--- src/rtl/data_cache_pkg.sv ---
// data_cache_pkg: shared constants and controller state encoding for the data cache.
package data_cache_pkg;
    localparam int WORD_SIZE      = 16;
    localparam int WORDS_PER_LINE = 4;
    localparam int OFFSET_BITS    = 2;

    typedef enum logic [1:0] {
        ST_IDLE  = 2'd0,
        ST_WB    = 2'd1,
        ST_FETCH = 2'd2
    } state_t;
endpackage

--- src/rtl/cache_line_array.sv ---
// cache_line_array: valid/dirty/tag/data storage for the direct-mapped cache.
// Combinational lookup and victim read port, synchronous word-write and line-fill port.
module cache_line_array #(
    parameter int WORD_SIZE  = data_cache_pkg::WORD_SIZE,
    parameter int INDEX_BITS = 2,
    localparam int TAG_BITS  = WORD_SIZE - INDEX_BITS - data_cache_pkg::OFFSET_BITS,
    localparam int LINE_BITS = data_cache_pkg::WORDS_PER_LINE * WORD_SIZE
) (
    input  logic                                   i_clk,
    input  logic                                   i_rst_n,
    input  logic [INDEX_BITS-1:0]                  i_index,
    input  logic [TAG_BITS-1:0]                    i_tag,
    input  logic [data_cache_pkg::OFFSET_BITS-1:0] i_offset,
    output logic                                   o_hit,
    output logic [WORD_SIZE-1:0]                   o_word,
    output logic                                   o_victim_dirty,
    output logic [TAG_BITS-1:0]                    o_victim_tag,
    output logic [LINE_BITS-1:0]                   o_victim_line,
    input  logic                                   i_wr_word,
    input  logic [WORD_SIZE-1:0]                   i_wdata,
    input  logic                                   i_fill,
    input  logic [INDEX_BITS-1:0]                  i_fill_index,
    input  logic [TAG_BITS-1:0]                    i_fill_tag,
    input  logic [LINE_BITS-1:0]                   i_fill_line
);
    import data_cache_pkg::*;

    localparam int LINES = 2 ** INDEX_BITS;

    logic [LINES-1:0]     r_valid;
    logic [LINES-1:0]     r_dirty;
    logic [TAG_BITS-1:0]  r_tag  [LINES];
    logic [WORD_SIZE-1:0] r_data [LINES][WORDS_PER_LINE];

    assign o_hit          = r_valid[i_index] && (r_tag[i_index] == i_tag);
    assign o_word         = r_data[i_index][i_offset];
    assign o_victim_dirty = r_valid[i_index] && r_dirty[i_index];
    assign o_victim_tag   = r_tag[i_index];

    for (genvar w = 0; w < WORDS_PER_LINE; w++) begin : g_victim
        assign o_victim_line[w*WORD_SIZE +: WORD_SIZE] = r_data[i_index][w];
    end

    // Only the status bits need reset; tag and data are qualified by valid.
    always_ff @(posedge i_clk or negedge i_rst_n) begin
        if (!i_rst_n) begin
            r_valid <= '0;
            r_dirty <= '0;
        end else if (i_fill) begin
            r_valid[i_fill_index] <= 1'b1;
            r_dirty[i_fill_index] <= 1'b0;
        end else if (i_wr_word) begin
            r_dirty[i_index] <= 1'b1;
        end
    end

    always_ff @(posedge i_clk) begin
        if (i_fill) begin
            r_tag[i_fill_index] <= i_fill_tag;
            for (int w = 0; w < WORDS_PER_LINE; w++)
                r_data[i_fill_index][w] <= i_fill_line[w*WORD_SIZE +: WORD_SIZE];
        end else if (i_wr_word) begin
            r_data[i_index][i_offset] <= i_wdata;
        end
    end
endmodule

--- src/rtl/data_cache.sv ---
// data_cache: direct-mapped, write-back, write-allocate data cache between the MEM stage
// and a line-wide backing memory, with hit/miss counters.
module data_cache #(
    parameter int WORD_SIZE  = data_cache_pkg::WORD_SIZE,
    parameter int INDEX_BITS = 2,
    parameter int CNT_WIDTH  = 16
) (
    input  logic                                              Clk,
    input  logic                                              Reset_N,
    input  logic                                              d_readC,
    input  logic                                              d_writeC,
    input  logic [WORD_SIZE-1:0]                              d_addressC,
    input  logic [WORD_SIZE-1:0]                              d_dataC_in,
    output logic [WORD_SIZE-1:0]                              d_dataC_out,
    output logic                                              d_doneM,
    output logic                                              d_readM,
    output logic                                              d_writeM,
    output logic [WORD_SIZE-1:0]                              d_addressM,
    output logic [data_cache_pkg::WORDS_PER_LINE*WORD_SIZE-1:0] d_dataM_out,
    input  logic [data_cache_pkg::WORDS_PER_LINE*WORD_SIZE-1:0] d_dataM_in,
    input  logic                                              mem_ack,
    output logic [CNT_WIDTH-1:0]                              num_hit,
    output logic [CNT_WIDTH-1:0]                              num_miss
);
    import data_cache_pkg::*;

    localparam int TAG_BITS  = WORD_SIZE - INDEX_BITS - OFFSET_BITS;
    localparam int LINE_BITS = WORDS_PER_LINE * WORD_SIZE;
    localparam logic [CNT_WIDTH-1:0] CNT_ONE = 1;

    state_t                r_state;
    logic                  r_refill;
    logic [INDEX_BITS-1:0] r_index;
    logic [TAG_BITS-1:0]   r_tag;
    logic                  r_readM;
    logic                  r_writeM;
    logic [WORD_SIZE-1:0]  r_addrM;
    logic [LINE_BITS-1:0]  r_dataM;
    logic [CNT_WIDTH-1:0]  r_hit;
    logic [CNT_WIDTH-1:0]  r_miss;

    logic                   w_req;
    logic [OFFSET_BITS-1:0] w_offset;
    logic [INDEX_BITS-1:0]  w_index;
    logic [TAG_BITS-1:0]    w_tag;
    logic                   w_hit;
    logic [WORD_SIZE-1:0]   w_word;
    logic                   w_victim_dirty;
    logic [TAG_BITS-1:0]    w_victim_tag;
    logic [LINE_BITS-1:0]   w_victim_line;
    logic                   w_idle_hit;

    assign w_req      = d_readC || d_writeC;
    assign w_offset   = d_addressC[OFFSET_BITS-1:0];
    assign w_index    = d_addressC[INDEX_BITS+OFFSET_BITS-1:OFFSET_BITS];
    assign w_tag      = d_addressC[WORD_SIZE-1:INDEX_BITS+OFFSET_BITS];
    assign w_idle_hit = (r_state == ST_IDLE) && w_req && w_hit;

    // A simultaneous read and write is served as a write, so no load data then.
    assign d_doneM     = w_idle_hit;
    assign d_dataC_out = (w_idle_hit && !d_writeC) ? w_word : '0;
    assign d_readM     = r_readM;
    assign d_writeM    = r_writeM;
    assign d_addressM  = r_addrM;
    assign d_dataM_out = r_dataM;
    assign num_hit     = r_hit;
    assign num_miss    = r_miss;

    cache_line_array #(
        .WORD_SIZE (WORD_SIZE),
        .INDEX_BITS(INDEX_BITS)
    ) u_lines (
        .i_clk         (Clk),
        .i_rst_n       (Reset_N),
        .i_index       (w_index),
        .i_tag         (w_tag),
        .i_offset      (w_offset),
        .o_hit         (w_hit),
        .o_word        (w_word),
        .o_victim_dirty(w_victim_dirty),
        .o_victim_tag  (w_victim_tag),
        .o_victim_line (w_victim_line),
        .i_wr_word     (w_idle_hit && d_writeC),
        .i_wdata       (d_dataC_in),
        .i_fill        ((r_state == ST_FETCH) && mem_ack),
        .i_fill_index  (r_index),
        .i_fill_tag    (r_tag),
        .i_fill_line   (d_dataM_in)
    );

    // Index and tag are latched at the miss so the refill finishes even if the CPU drops the request.
    always_ff @(posedge Clk or negedge Reset_N) begin
        if (!Reset_N) begin
            r_state  <= ST_IDLE;
            r_refill <= 1'b0;
            r_index  <= '0;
            r_tag    <= '0;
            r_readM  <= 1'b0;
            r_writeM <= 1'b0;
            r_addrM  <= '0;
            r_dataM  <= '0;
            r_hit    <= '0;
            r_miss   <= '0;
        end else begin
            case (r_state)
                ST_IDLE: begin
                    if (w_req && w_hit) begin
                        r_hit    <= r_refill ? r_hit : r_hit + CNT_ONE;
                        r_refill <= 1'b0;
                    end else if (w_req) begin
                        r_miss   <= r_miss + CNT_ONE;
                        r_refill <= 1'b1;
                        r_index  <= w_index;
                        r_tag    <= w_tag;
                        r_state  <= w_victim_dirty ? ST_WB : ST_FETCH;
                        r_writeM <= w_victim_dirty;
                        r_readM  <= !w_victim_dirty;
                        r_addrM  <= w_victim_dirty ? {w_victim_tag, w_index, {OFFSET_BITS{1'b0}}}
                                                   : {w_tag, w_index, {OFFSET_BITS{1'b0}}};
                        r_dataM  <= w_victim_dirty ? w_victim_line : '0;
                    end
                end
                ST_WB: begin
                    if (mem_ack) begin
                        r_state  <= ST_FETCH;
                        r_writeM <= 1'b0;
                        r_readM  <= 1'b1;
                        r_addrM  <= {r_tag, r_index, {OFFSET_BITS{1'b0}}};
                        r_dataM  <= '0;
                    end
                end
                ST_FETCH: begin
                    if (mem_ack) begin
                        r_state <= ST_IDLE;
                        r_readM <= 1'b0;
                        r_addrM <= '0;
                    end
                end
                default: r_state <= ST_IDLE;
            endcase
        end
    end
endmodule
--- config.mk ---
export PLATFORM = asap7
export DESIGN_NAME = data_cache
export DESIGN_NICKNAME = d
export VERILOG_FILES = /design/src/rtl/data_cache_pkg.sv /design/src/rtl/cache_line_array.sv /design/src/rtl/data_cache.sv
export SDC_FILE = /design/constraint.sdc
export NUM_CORES = 1
export LEC_CHECK = 0
export BUFFER_PORTS_ARGS = -buffer_cell BUFx2_ASAP7_75t_R
export CAP_MARGIN = 0
export CORE_MARGIN = 1.2
export CORE_UTILIZATION = 25
export CORNER = TC
export DETAILED_ROUTE_END_ITERATION = 10
export RECOVER_POWER = 100
export SLEW_MARGIN = 0
export SYNTH_ARGS = -nofsm -noshare
export SYNTH_HDL_FRONTEND = slang
export SYNTH_HIERARCHICAL = 1
export SYNTH_MINIMUM_KEEP_SIZE = 0
export SYNTH_SLANG_ARGS = --single-unit
--- constraint.sdc ---
# times in ps, capacitances in fF
create_clock -name Clk -period 1580 [get_ports Clk]
set_input_delay 237 -clock Clk [delete_from_list [all_inputs] [get_ports Clk]]
set_output_delay 237 -clock Clk [all_outputs]
set_load 1 [all_outputs]
# Word-level counts from Yosys, hierarchy flattened
# Memories as Yosys holds them, arrays and structs flattened.
# Index checks and enable logic that the tools add are counted.
[word_totals]
n_memories = 2
regBits = 139
input_bits = 101
wordCells = 113
ram_bits = 304
output_inout_bits = 131
[mem_list]
columns = ["name", "depth", "width", "rd", "rd_clocked_by_memory_dff", "wr", "line", "source"]
rows = [
  ["u_lines.r_data", 4, 64, 1, 0, 1, "cache_line_array.sv:33", "logic [WORD_SIZE-1:0] r_data [LINES][WORDS_PER_LINE];"],
  ["u_lines.r_tag", 4, 12, 1, 0, 1, "cache_line_array.sv:32", "logic [TAG_BITS-1:0] r_tag [LINES];"],
]
[op_classes]
eq_ne = 7
mux = 51
add_sub_neg = 2
order_cmp = 6
bitwise = 7
reduce_logical = 26
[op_table]
columns = ["cell", "n"]
rows = [
  ["two-way mux 64 bit", 7],
  ["two-way mux 16 bit", 9],
  ["one-hot mux 64 bit (2 select lines)", 1],
  ["OR reduction 64 bit", 1],
  ["one-hot mux 16 bit (3 select lines)", 1],
  ["adder 16 x 1 -> 16 bit (second input constant)", 2],
  ["binary-select mux 16 bit (select 2 bit)", 1],
  ["demux 16 bit (select 2 bit)", 1],
  ["two-way mux 1 bit", 16],
  ["equality test 12 bit", 1],
  ["two-way mux 2 bit", 6],
  ["logical AND 1 bit", 11],
  ["two-way mux 4 bit", 2],
  ["inequality test 2 bit (second input constant)", 4],
  ["OR 4 bit", 2],
  ["AND reduction 4 bit", 2],
  ["< comparator 2 x 3 -> 1 bit (second input constant)", 2],
  ["one-hot mux 2 bit (3 select lines)", 1],
  ["AND reduction 3 bit", 2],
  ["nonzero test 2 bit", 3],
  ["AND reduction 5 bit", 1],
  ["AND 4 bit", 1],
  ["binary-select mux 1 bit (select 2 bit)", 2],
  ["demux 1 bit (select 2 bit)", 2],
  ["other kinds (15)", 18],
]

# Longest topological paths before layout
# Gate-level depths: netlist of run 1.
[logic_depth]
ltp_word = 10
ltp_mapped = 18
depth_no_buf = 12

# Hierarchy
# Netlist of run 1, hierarchy kept.
[modules_own_cells]
columns = ["module", "seq_area_each_um2", "instances", "cells_each", "area_each_um2"]
rows = [
  ["cache_line_array", 91.679, 1, 1841, 228.862],
  ["data_cache", 48.901, 1, 587, 92.583],
]

# Worst setup path before layout of run 1
# Ideal clock, no wire load.
[synth_path]
path_type = "input to output"
start = "in d_addressC[2]"
end = "out d_dataC_out[10]"
path_stages = 12
arrival_ps = 546.6
path_slack_ps = 796.4
required_time_ps = 1343.0
path_buffers = 3
cell_sequence = "BUFx12f > BUFx12f > NAND2x1 > OA211x2 > AO21x2 > XNOR2x2 > AND5x1 > AND4x2 > NAND2x1 > NOR2x2 > BUFx3 > AND2x2"
[synth_between]
elab_chain_cells = 6
word_cells_on_any_way = 12
classes_between = "eq/ne: 1; mux: 6; reduce/logical: 3; memory: 2"
[synth_rtl]
columns = ["item", "line", "source"]
rows = [
  ["start: declaration", "data_cache.sv:12", "input logic [WORD_SIZE-1:0] d_addressC,"],
  ["memory read (4 x 12 bit)", "n/a", ""],
  ["named net w_victim_tag[3]", "data_cache.sv:49", "logic [TAG_BITS-1:0] w_victim_tag;"],
  ["equality test 12 bit", "cache_line_array.sv:35", "assign o_hit = r_valid[i_index] && (r_tag[i_index] == i_tag);"],
  ["logical AND 1 bit", "cache_line_array.sv:35", ""],
  ["named net w_hit", "data_cache.sv:46", "logic w_hit;"],
  ["logical AND 1 bit", "data_cache.sv:57", "assign w_idle_hit = (r_state == ST_IDLE) && w_req && w_hit;"],
  ["logical AND 1 bit", "data_cache.sv:61", "assign d_dataC_out = (w_idle_hit && !d_writeC) ? w_word : '0;"],
  ["two-way mux 16 bit", "data_cache.sv:61", ""],
  ["end: declaration", "data_cache.sv:14", "output logic [WORD_SIZE-1:0] d_dataC_out,"],
]
# The timed path passes the listed nets, and every way through them passes these cells. The select of a mux whose other input is x is not followed.

# Worst setup path in the final report of run 1
[layout_path]
start = "in d_addressC[3]"
end = "mem u_lines/r_data[3][0] (netlist bit)"
[layout_between]
elab_chain_cells = 10
word_cells_on_any_way = 14
classes_between = "eq/ne: 1; mux: 8; reduce/logical: 4; memory: 1"
[layout_rtl]
columns = ["item", "line", "source"]
rows = [
  ["memory read (4 x 12 bit) / binary-select mux 1 bit (select 2 bit) (equally long branches)", "n/a", ""],
  ["equality test 12 bit / two-way mux 1 bit (equally long branches)", "cache_line_array.sv:35", ""],
  ["logical AND 1 bit *", "cache_line_array.sv:35", ""],
  ["named net w_hit", "data_cache.sv:46", ""],
  ["logical AND 1 bit *", "data_cache.sv:57", ""],
  ["logical AND 1 bit *", "data_cache.sv:83", ".i_wr_word (w_idle_hit && d_writeC),"],
  ["two-way mux 1 bit *", "cache_line_array.sv:62", "end else if (i_wr_word) begin"],
  ["two-way mux 1 bit *", "cache_line_array.sv:58", "if (i_fill) begin"],
  ["two-way mux 64 bit (implied by the code) *", "cache_line_array.sv:63", "r_data[i_index][i_offset] <= i_wdata;"],
  ["OR reduction 64 bit (no line)", "n/a", ""],
  ["two-way mux 64 bit (no line) / two-way mux 2 bit (equally long branches)", "n/a", ""],
  ["end: declaration", "cache_line_array.sv:33", ""],
]
# The timed path passes the listed nets; every way through them passes the cells marked *. The select of a mux whose other input is x is not followed.

==> results of run 1 <==
==> worst max-delay path: stages <==
cell	delay, ps
BUFx2	14
BUFx2	125
INVx1	114
BUFx2	100
OA211x2	94
AO21x1	27
OA21x2	21
AND4x1	17
AND4x1	28
AND3x1	74
NAND2x1	30
BUFx3	87
AO32x1	107
BUFx3	85
NAND2x1	89
OA21x2	47
==> how the worst max path moves through the flow <==
stage	from	depth (start not counted)	end
2_1_floorplan	d_addressC[2]	12	d_dataC_out[10]
3_3_place_gp	d_addressC[3]	16	u_lines/r_data[3][15]
3_5_place_dp	d_addressC[3]	16	u_lines/r_data[3][15]
4_1_cts	d_addressC[3]	16	u_lines/r_data[3][0]
5_1_grt	d_addressC[3]	16	u_lines/r_data[3][40]
6_report	d_addressC[3]	16	u_lines/r_data[3][0]
==> routing by layer <==
metal,up-vias,share of wire
M1,8397,-
M2,12927,0.43
M3,1304,0.45
M4,149,0.097
M5,0,0.019
M6,0,0
M7,-,0
==> per-stage QoR <==
stage / cell area [µm²] / utilization / std cells
floorplan: 327 / - / 2564
global placement: 339 / 0.266 / 2959
detailed placement: 339 / 0.266 / 2959
CTS: 350 / 0.275 / 3007
global route: 349 / 0.274 / 3007
finish: 349 / 0.274 / 3007
==> logic make-up (layout without fill, tap and decap cells) <==
group                  Yosys count  in the layout  share of synthesized area
AO/OA/AOI/OAI                  928            928                      0.297
XOR/XNOR                        42             42                     0.0215
AND/OR/NAND/NOR                546            546                      0.153
other                            3            139                   0.000408
flip-flops                     441            441                      0.437
buffers and inverters          468            580                     0.0916
==> registers in the layout, summed over array words and instances, names as in the netlist, 4 cells and up <==
register and count:
num_hit 16, u_lines/r_dirty 4, num_miss 16, u_lines/r_data 256, r_tag 12, u_lines/r_valid 4
d_dataM_out 64, u_lines/r_tag 48, d_addressM 14
==> final cells by class <==
class | instances | area (µm²)
Multi-Input combinational cell | 1516 | 151
Clock buffer | 38 | 10.4
Fill cell | 5636 | 927
Sequential cell | 441 | 141
Tap cell | 331 | 9.65
Tie cell | 139 | 6.08
Inverter | 283 | 12.5
Timing Repair Buffer | 249 | 18.5
Clock inverter | 10 | 1.11
==> where the power goes <==
group	switching [mW]	total (mW)	internal [mW]
clock	0.125	0.267	0.142
sequential	0.0794	0.654	0.574
combinational	0.297	0.635	0.337
total	0.502	1.56	1.05
==> layout by cell type, fill, tap and decap left out, types with 42 or more instances in the layout <==
cell type / synthesis / final
AO22x1: 37 / 50
AND3x1: 41 / 42
OA211x2: 104 / 104
OA21x2: 262 / 262
BUFx2: 106 / 239
NAND2x1: 235 / 240
INVx1: 278 / 281
AO21x1: 403 / 403
DFFASRHQNx1: 137 / 137
TIEHIx1: 2 / 137
DFFHQNx1: 304 / 304
AO21x2: 42 / 42
AND2x2: 67 / 67
NOR2x1: 124 / 125
==> flow_summary.json, run 1 <==
{
  "fp.coreArea_mm2": 0.00128,
  "clock-sinks": 441,
  "yosysUniqueCellTypes": 46,
  "worstHoldPathCells": 1,
  "die_area_mm2": 0.00146,
  "diodes": 0,
  "worst-setup-path-type": "in -> reg",
  "synth_area_leaders": "DFFHQNx1 28%, DFFASRHQNx1 16%, AO21x1 11%",
  "holdCritStartpoint": "u_lines/r_valid[2]",
  "synth-seq-cells": 441,
  "synth_area_um2": 321,
  "min_path_type": "reg -> reg",
  "arrival_ps": 1397,
  "die_h_um": 38.3,
  "clock_latency_ps": 103,
  "detail_route.iter0.violations": 622,
  "hpwl_um": 6180,
  "status": "finished with violations",
  "routed-wl-m4_um": 853,
  "busiest_layer": "M2",
  "cts_buffers": 26,
  "r2r_start": "r_state[0]",
  "finalHoldViolCount": 0,
  "die_w_um": 38.3,
  "cts_resized": 0,
  "setup_tns_ps": 0,
  "end_kind": "register",
  "violations": "slew limit",
  "ys_seq_area_frac": 0.437,
  "synthFlopType": "DFFHQNx1",
  "clockBufferDepth": 3,
  "rows": 132,
  "ir_worst_vdd_mv": 1.37,
  "use_m4": 0.0200,
  "max_cap_violations": 0,
  "grt_util_m2": 0.178,
  "wl_m2_um": 3830,
  "ctsHoldBuffers": 0,
  "hold_end": "u_lines/r_valid[2]",
  "slew_headroom": -0.425,
  "period_minus_slack_ps": 1308,
  "grt_max_degree": 117,
  "r2r_setup_slack_ps": 661,
  "drc": 0,
  "synth_common_cells": "403 x AO21x1, 304 x DFFHQNx1, 278 x INVx1, 262 x OA21x2, 235 x NAND2x1",
  "cp.required_ps": 1670,
  "synth_area_leader_cell": "DFFHQNx1",
  "htree_levels": 1,
  "gp_congestion": 0.572,
  "grt_pass1_vias": 18835,
  "reg2reg_depth": 10,
  "timing.final.ws_setup_ps": 272,
  "yosysMostFrequentCell": "AO21x1",
  "post-cts-setup-buffers": 0,
  "nets": 2757,
  "grt-ovfl-total": 0,
  "whs_ps": 57.8,
  "synth.avg_cell_area_um2": 0.132,
  "wl_m3_um": 3960,
  "viasPerCell": 7.57,
  "r2r_end": "u_lines/r_data[3][0]",
  "area_growth_pct": 8.65,
  "path_clk_slew_ps": 17,
  "cts_root_buf": "BUFx8",
  "first_pass_iters": 4,
  "grt.total_usage": 0.0690,
  "finClkSkew_ps": 11.0,
  "total_power_mw": 1.56,
  "p_per_area_mw_per_mm2": 4450,
  "dr_total_vias": 22777,
  "port_buffers": 229,
  "start_util": 0.252,
  "io_pins": 232,
  "drive_above_1_share": 0.323,
  "rsz0062_at_grt": "no",
  "dpl_worst_slack_ps": 415,
  "grt_pass1_wl_um": 12500,
  "async_reset_ff_frac": 0.311,
  "syn_inst": 2428,
  "critPathMaxFanout": 91,
  "postRouteAntennaNets": 0,
  "wl_per_cell_um": 2.93,
  "max_freq_ghz": 0.765,
  "cts_tree": "done",
  "yosys_warnings": 33,
  "start_kind": "primary input",
  "setup_violations": 0,
  "routed_wirelength_um": 8800,
  "synth_top_cell_area_share": 0.276,
  "slew_violations": 190,
  "use_m3": 0.130,
  "p_leak_nw": 265,
  "period_share": 0.828,
  "worst_pin_slew_ps": 456
}
Note: power is estimated with default switching activity, not from simulation.
==> run 2, diff against run 1 <==
==> constraint.sdc (replaced) <==
# times in ps, capacitances in fF
create_clock -name Clk -period 1311 [get_ports Clk]
set_input_delay 196.65 -clock Clk [delete_from_list [all_inputs] [get_ports Clk]]
set_output_delay 196.65 -clock Clk [all_outputs]
set_load 1 [all_outputs]
==> run 2 against run 1 <==
  * The flow still finishes with violations (slew limit)
  * Sequential share of layout area about the same
  * Hold slack improved by 0.68 ps
  * Die area unchanged
  * Clock-buffer cell count up 1
  * Critical path type unchanged
==> flow_summary.json, run 2 (same netlist as run 1, synthesis figures left out) <==
{
  "worstHoldPathCells": 1,
  "use_m3": 0.131,
  "clock-sinks": 441,
  "htree_levels": 1,
  "layout_common_cells": "403 x AO21x1, 304 x DFFHQNx1, 282 x INVx1, 262 x OA21x2, 243 x BUFx2",
  "postLayoutCoreUtil": 0.274,
  "status": "finished with violations",
  "top_register": "u_lines/r_data",
  "hpwl_um": 6230,
  "worst_path_most_repeated_cell": "BUFx2",
  "rows": 132,
  "grt_max_degree": 130,
  "grt_util_m2": 0.182,
  "die_area_mm2": 0.00146,
  "min_path_type": "reg -> reg",
  "p_per_area_mw_per_mm2": 5350,
  "first_pass_iters": 3,
  "p_clk_frac": 0.168,
  "busiest_layer": "M2",
  "switching_share": 0.324,
  "layout_commonest_cell": "AO21x1",
  "grt.total_usage": 0.0703,
  "grt_pass1_wl_um": 12700,
  "grt-ovfl-total": 0,
  "ctsHoldBuffers": 0,
  "r2r_start": "r_state[0]",
  "die_w_um": 38.3,
  "worst_pin_slew_ps": 344,
  "period_minus_slack_ps": 1108,
  "setup_violations": 0,
  "max_cap_violations": 0,
  "clock_latency_ps": 104,
  "critPathBufInv": 4,
  "postRouteAntennaNets": 0,
  "r2r_end": "u_lines/r_data[0][47]",
  "critPathMaxStageDelay_ps": 138,
  "cp_cell_sequence": "BUFx2 -> INVx1 -> BUFx2 -> OA211x2 -> AO21x1 -> OA21x2 -> AND4x1 -> AND4x1 -> AND3x1 -> NAND2x1 -> BUFx2 -> AO32x2 -> NAND2x1 -> OA21x2",
  "max_freq_ghz": 0.902,
  "rsz0062_at_grt": "no",
  "cts_resized": 0,
  "place_inst": 2959,
  "holdCritStartpoint": "d_readM",
  "die_h_um": 38.3,
  "io_pins": 232,
  "port_buffers": 229,
  "clockBufferDepth": 3,
  "area_growth_pct": 8.74,
  "p_leak_nw": 266,
  "wl_m2_um": 3890,
  "grt_pass1_vias": 19358,
  "violations": "slew limit",
  "routed-wl-m4_um": 902,
  "critPathMaxFanout": 75,
  "cts_buffers": 26,
  "routed_wirelength_um": 8950,
  "p_seq_frac": 0.421,
  "crit_cells": 14,
  "arrival_ps": 1190,
  "largest_register_ffs": 256,
  "r2r_setup_slack_ps": 377,
  "ir_worst_vdd_mv": 1.41,
  "post-cts-setup-buffers": 0,
  "gp_congestion": 0.560,
  "drive_above_1_share": 0.327,
  "dr_total_vias": 22849,
  "comb_power_share": 0.411,
  "crit_family": "simple AND/OR/NAND/NOR gates",
  "multiInputGateArea_um2": 151,
  "seq_area_um2": 141,
  "drc": 0,
  "use_m4": 0.0211,
  "finalHoldViolCount": 0,
  "slowest_stage": "AO32x2",
  "fp.coreArea_mm2": 0.00128,
  "slew_violations": 173,
  "fillCellCount": 5739,
  "nets": 2757,
  "worst-setup-path-type": "in -> reg",
  "start_kind": "primary input",
  "end_kind": "register",
  "p_sw_mw": 0.606,
  "path_clk_slew_ps": 19,
  "period_share": 0.845,
  "viasPerCell": 7.60,
  "slew_headroom": -0.0746,
  "detail_route.iter0.violations": 633,
  "fin_cells": 3006,
  "diodes": 0,
  "start_util": 0.252,
  "finClkSkew_ps": 12.0,
  "wl_m3_um": 3960,
  "cts_tree": "done",
  "cp.required_ps": 1393,
  "internal_power_mw": 1.27,
  "setup_tns_ps": 0,
  "wl_per_cell_um": 2.98,
  "cts_root_buf": "BUFx8",
  "reg2reg_depth": 9,
  "hold_end": "d_readM"
}
run 2: per-stage QoR:
stage	worst slack (ps)	area (µm²)	total power [mW]	hold slack, ps
2_1_floorplan	608	327	1.47	55.6
3_3_place_gp	226	339	1.57	58.1
3_5_place_dp	217	339	1.57	57.9
4_1_cts	328	350	1.88	57.8
5_1_grt	162	350	1.94	59.3
6_report	203	350	1.87	58.5
run 2: how the worst max path moves through the flow:
| stage | to | slack (ps) | start |
|---|---|---|---|
| 2_1_floorplan | d_dataC_out[10] | 608 | d_addressC[2] |
| 3_3_place_gp | u_lines/r_data[0][12] | 226 | d_addressC[3] |
| 3_5_place_dp | u_lines/r_data[0][10] | 217 | d_addressC[3] |
| 4_1_cts | u_lines/r_data[0][12] | 328 | d_addressC[3] |
| 5_1_grt | u_lines/r_data[0][41] | 162 | d_addressC[3] |
| 6_report | u_lines/r_data[0][47] | 203 | d_addressC[3] |
run 2: power groups by stage:
stage | logic [mW] | clock network, mW | registers (mW)
final | 0.769 | 0.314 | 0.788
after global routing | 0.811 | 0.330 | 0.797
after CTS | 0.773 | 0.318 | 0.790
after detailed placement | 0.769 | 0 | 0.802
after global placement | 0.766 | 0 | 0.802
after floorplan | 0.675 | 0 | 0.792
run 2: routing by layer:
layer  share of wire  vias to the layer above
M5             0.023                        0
M1                 -                     8391
M7                 0                        -
M6                 0                        0
M3              0.44                     1310
M2              0.43                    13004
M4              0.10                      144
run 2: area by class of cell:
| type | count | area share |
|---|---|---|
| Sequential cell | 441 | 0.402 |
| Tap cell | 331 | 0.0276 |
| Clock inverter | 8 | 0.00409 |
| Timing Repair Buffer | 249 | 0.0530 |
| Tie cell | 139 | 0.0174 |
| Clock buffer | 39 | 0.0289 |
| Inverter | 283 | 0.0356 |
| Multi-Input combinational cell | 1516 | 0.431 |
==> run 3, diff against run 2 <==
==> constraint.sdc (replaced) <==
# times in ps, capacitances in fF
create_clock -name Clk -period 1060 [get_ports Clk]
set_input_delay 159 -clock Clk [delete_from_list [all_inputs] [get_ports Clk]]
set_output_delay 159 -clock Clk [all_outputs]
set_load 1 [all_outputs]
==> run 3 against run 2 <==
  * The run still ends with slew limit unresolved
  * Non-clock buffer count is 4 higher
  * Clock skew is 0.42 ps higher
  * Critical path depth stayed put
  * Hold slack gained 0.19 ps
  * Via count up 0.15%
  * Final area rose by 0.24%
  * Core utilization rose by 0.066 points
  * Register-to-register slack got worse by 150 ps
  * Critical endpoint is now u_lines/r_data[2][39]
  * Highest routed layer is now M7
==> flow_summary.json, run 3 (same netlist as run 1, synthesis figures left out) <==
{
  "fp.coreArea_mm2": 0.00128,
  "area_growth_pct": 9.00,
  "min_path_type": "reg -> reg",
  "finClkSkew_ps": 12.4,
  "dr_total_vias": 22883,
  "clockBufferDepth": 3,
  "cp_cell_sequence": "BUFx8 -> INVx1 -> OAI21x1 -> AO21x2 -> XNOR2x2 -> AND5x1 -> AND4x1 -> AND3x1 -> BUFx2 -> NAND2x1 -> BUFx2 -> AO32x2 -> NAND2x1 -> OA21x2",
  "period_share": 0.860,
  "reg2reg_depth": 9,
  "gp_congestion": 0.567,
  "htree_levels": 1,
  "slowest_stage": "NAND2x1",
  "diodes": 0,
  "top_register": "u_lines/r_data",
  "port_buffers": 229,
  "r2r_end": "u_lines/r_data[2][39]",
  "grt.total_usage": 0.0700,
  "crit_family": "simple AND/OR/NAND/NOR gates",
  "routed_wirelength_um": 8940,
  "grt_pass1_wl_um": 12600,
  "cts_root_buf": "BUFx8",
  "r2r_setup_slack_ps": 228,
  "postRouteAntennaNets": 0,
  "end_kind": "register",
  "place_inst": 2962,
  "fillCellCount": 5722,
  "viasPerCell": 7.60,
  "r2r_start": "r_state[0]",
  "largest_register_ffs": 256,
  "max_cap_violations": 0,
  "start_kind": "primary input",
  "drc": 0,
  "cts_buffers": 26,
  "drive_above_1_share": 0.326,
  "rows": 132,
  "ir_worst_vdd_mv": 1.95,
  "ctsHoldBuffers": 0,
  "hpwl_um": 6250,
  "p_leak_nw": 267,
  "cts_resized": 0,
  "nets": 2761,
  "worstHoldPathCells": 1,
  "die_w_um": 38.3,
  "post-cts-setup-buffers": 0,
  "start_util": 0.252,
  "critPathBufInv": 4,
  "slew_headroom": -0.120,
  "max_freq_ghz": 1.10,
  "wl_per_cell_um": 2.97,
  "period_minus_slack_ps": 912,
  "total_power_mw": 2.33,
  "arrival_ps": 996,
  "die_h_um": 38.3,
  "grt_max_degree": 101,
  "clock-sinks": 441,
  "worst-setup-path-type": "in -> reg",
  "die_area_mm2": 0.00146,
  "slew_violations": 113,
  "status": "finished with violations",
  "detail_route.iter0.violations": 499,
  "critPathMaxStageDelay_ps": 144,
  "layout_commonest_cell": "AO21x1",
  "setup_tns_ps": 0,
  "seq_area_um2": 141,
  "grt-ovfl-total": 0,
  "rsz0062_at_grt": "no",
  "clock_latency_ps": 105,
  "finalHoldViolCount": 0,
  "grt_pass1_vias": 19185,
  "setup_violations": 0,
  "critPathMaxFanout": 77,
  "multiInputGateArea_um2": 151,
  "io_pins": 232,
  "holdCritStartpoint": "d_readM",
  "p_per_area_mw_per_mm2": 6640,
  "path_clk_slew_ps": 18,
  "layout_common_cells": "403 x AO21x1, 304 x DFFHQNx1, 281 x INVx1, 262 x OA21x2, 240 x NAND2x1",
  "cts_tree": "done",
  "hold_end": "d_readM",
  "fin_cells": 3011,
  "cp.required_ps": 1144,
  "worst_pin_slew_ps": 358,
  "violations": "slew limit",
  "first_pass_iters": 6
}
[run 3: area by class of cell]
class                           instances  share of cell area
Clock buffer                           34              0.0282
Clock inverter                         14             0.00583
Inverter                              283              0.0355
Multi-Input combinational cell       1516               0.430
Sequential cell                       441               0.401
Tap cell                              331              0.0275
Tie cell                              139              0.0174
Timing Repair Buffer                  253              0.0546
[run 3: worst max path at each step]
| stage | startpoint | endpoint | slack (ps) | depth (start not counted) |
|---|---|---|---|---|
| 2_1_floorplan | d_addressC[2] | u_lines/r_data[1][27] | 423 | 17 |
| 3_3_place_gp | d_addressC[2] | u_lines/r_data[3][63] | 226 | 14 |
| 3_5_place_dp | d_addressC[2] | u_lines/r_data[3][63] | 222 | 14 |
| 4_1_cts | d_addressC[2] | d_dataC_out[3] | 317 | 10 |
| 5_1_grt | d_addressC[2] | d_dataM_out[26] | 141 | 12 |
| 6_report | d_addressC[2] | u_lines/r_data[2][39] | 148 | 14 |
[run 3: per-stage QoR]
stage / cell area, µm² / worst slack (ps) / utilization / hold WS (ps)
2_1_floorplan: 327 / 423 / - / 55.6
3_3_place_gp: 339 / 226 / 0.266 / 58.2
3_5_place_dp: 339 / 222 / 0.266 / 58.1
4_1_cts: 351 / 317 / 0.275 / 57.7
5_1_grt: 350 / 141 / 0.275 / 60.4
6_report: 350 / 148 / 0.275 / 58.7
[run 3: where the power goes]
group          internal (mW)  switching [mW]  total (mW)
registers              0.855           0.119       0.975
logic                  0.505           0.446       0.951
clock network          0.207           0.194       0.401
total                   1.57           0.759        2.33
[run 3: layer usage]
layer  vias up  track usage  wire length (µm)
M7           -     0.000451                 6
M2       12998        0.182              3910
M6           2            0                 0
M4         153       0.0181               843
M5           2       0.0104               187
M1        8400            -                 -
M3        1328        0.131              4000
[run 3: worst reg2reg max path: cells and delay by family (launching register included)]
family / cells / stage delay (ps)
AOI/OAI and AO/OA: 2 / 146
buffers and inverters: 4 / 329
DFF: 1 / 89
and+or+nand+nor: 3 / 251
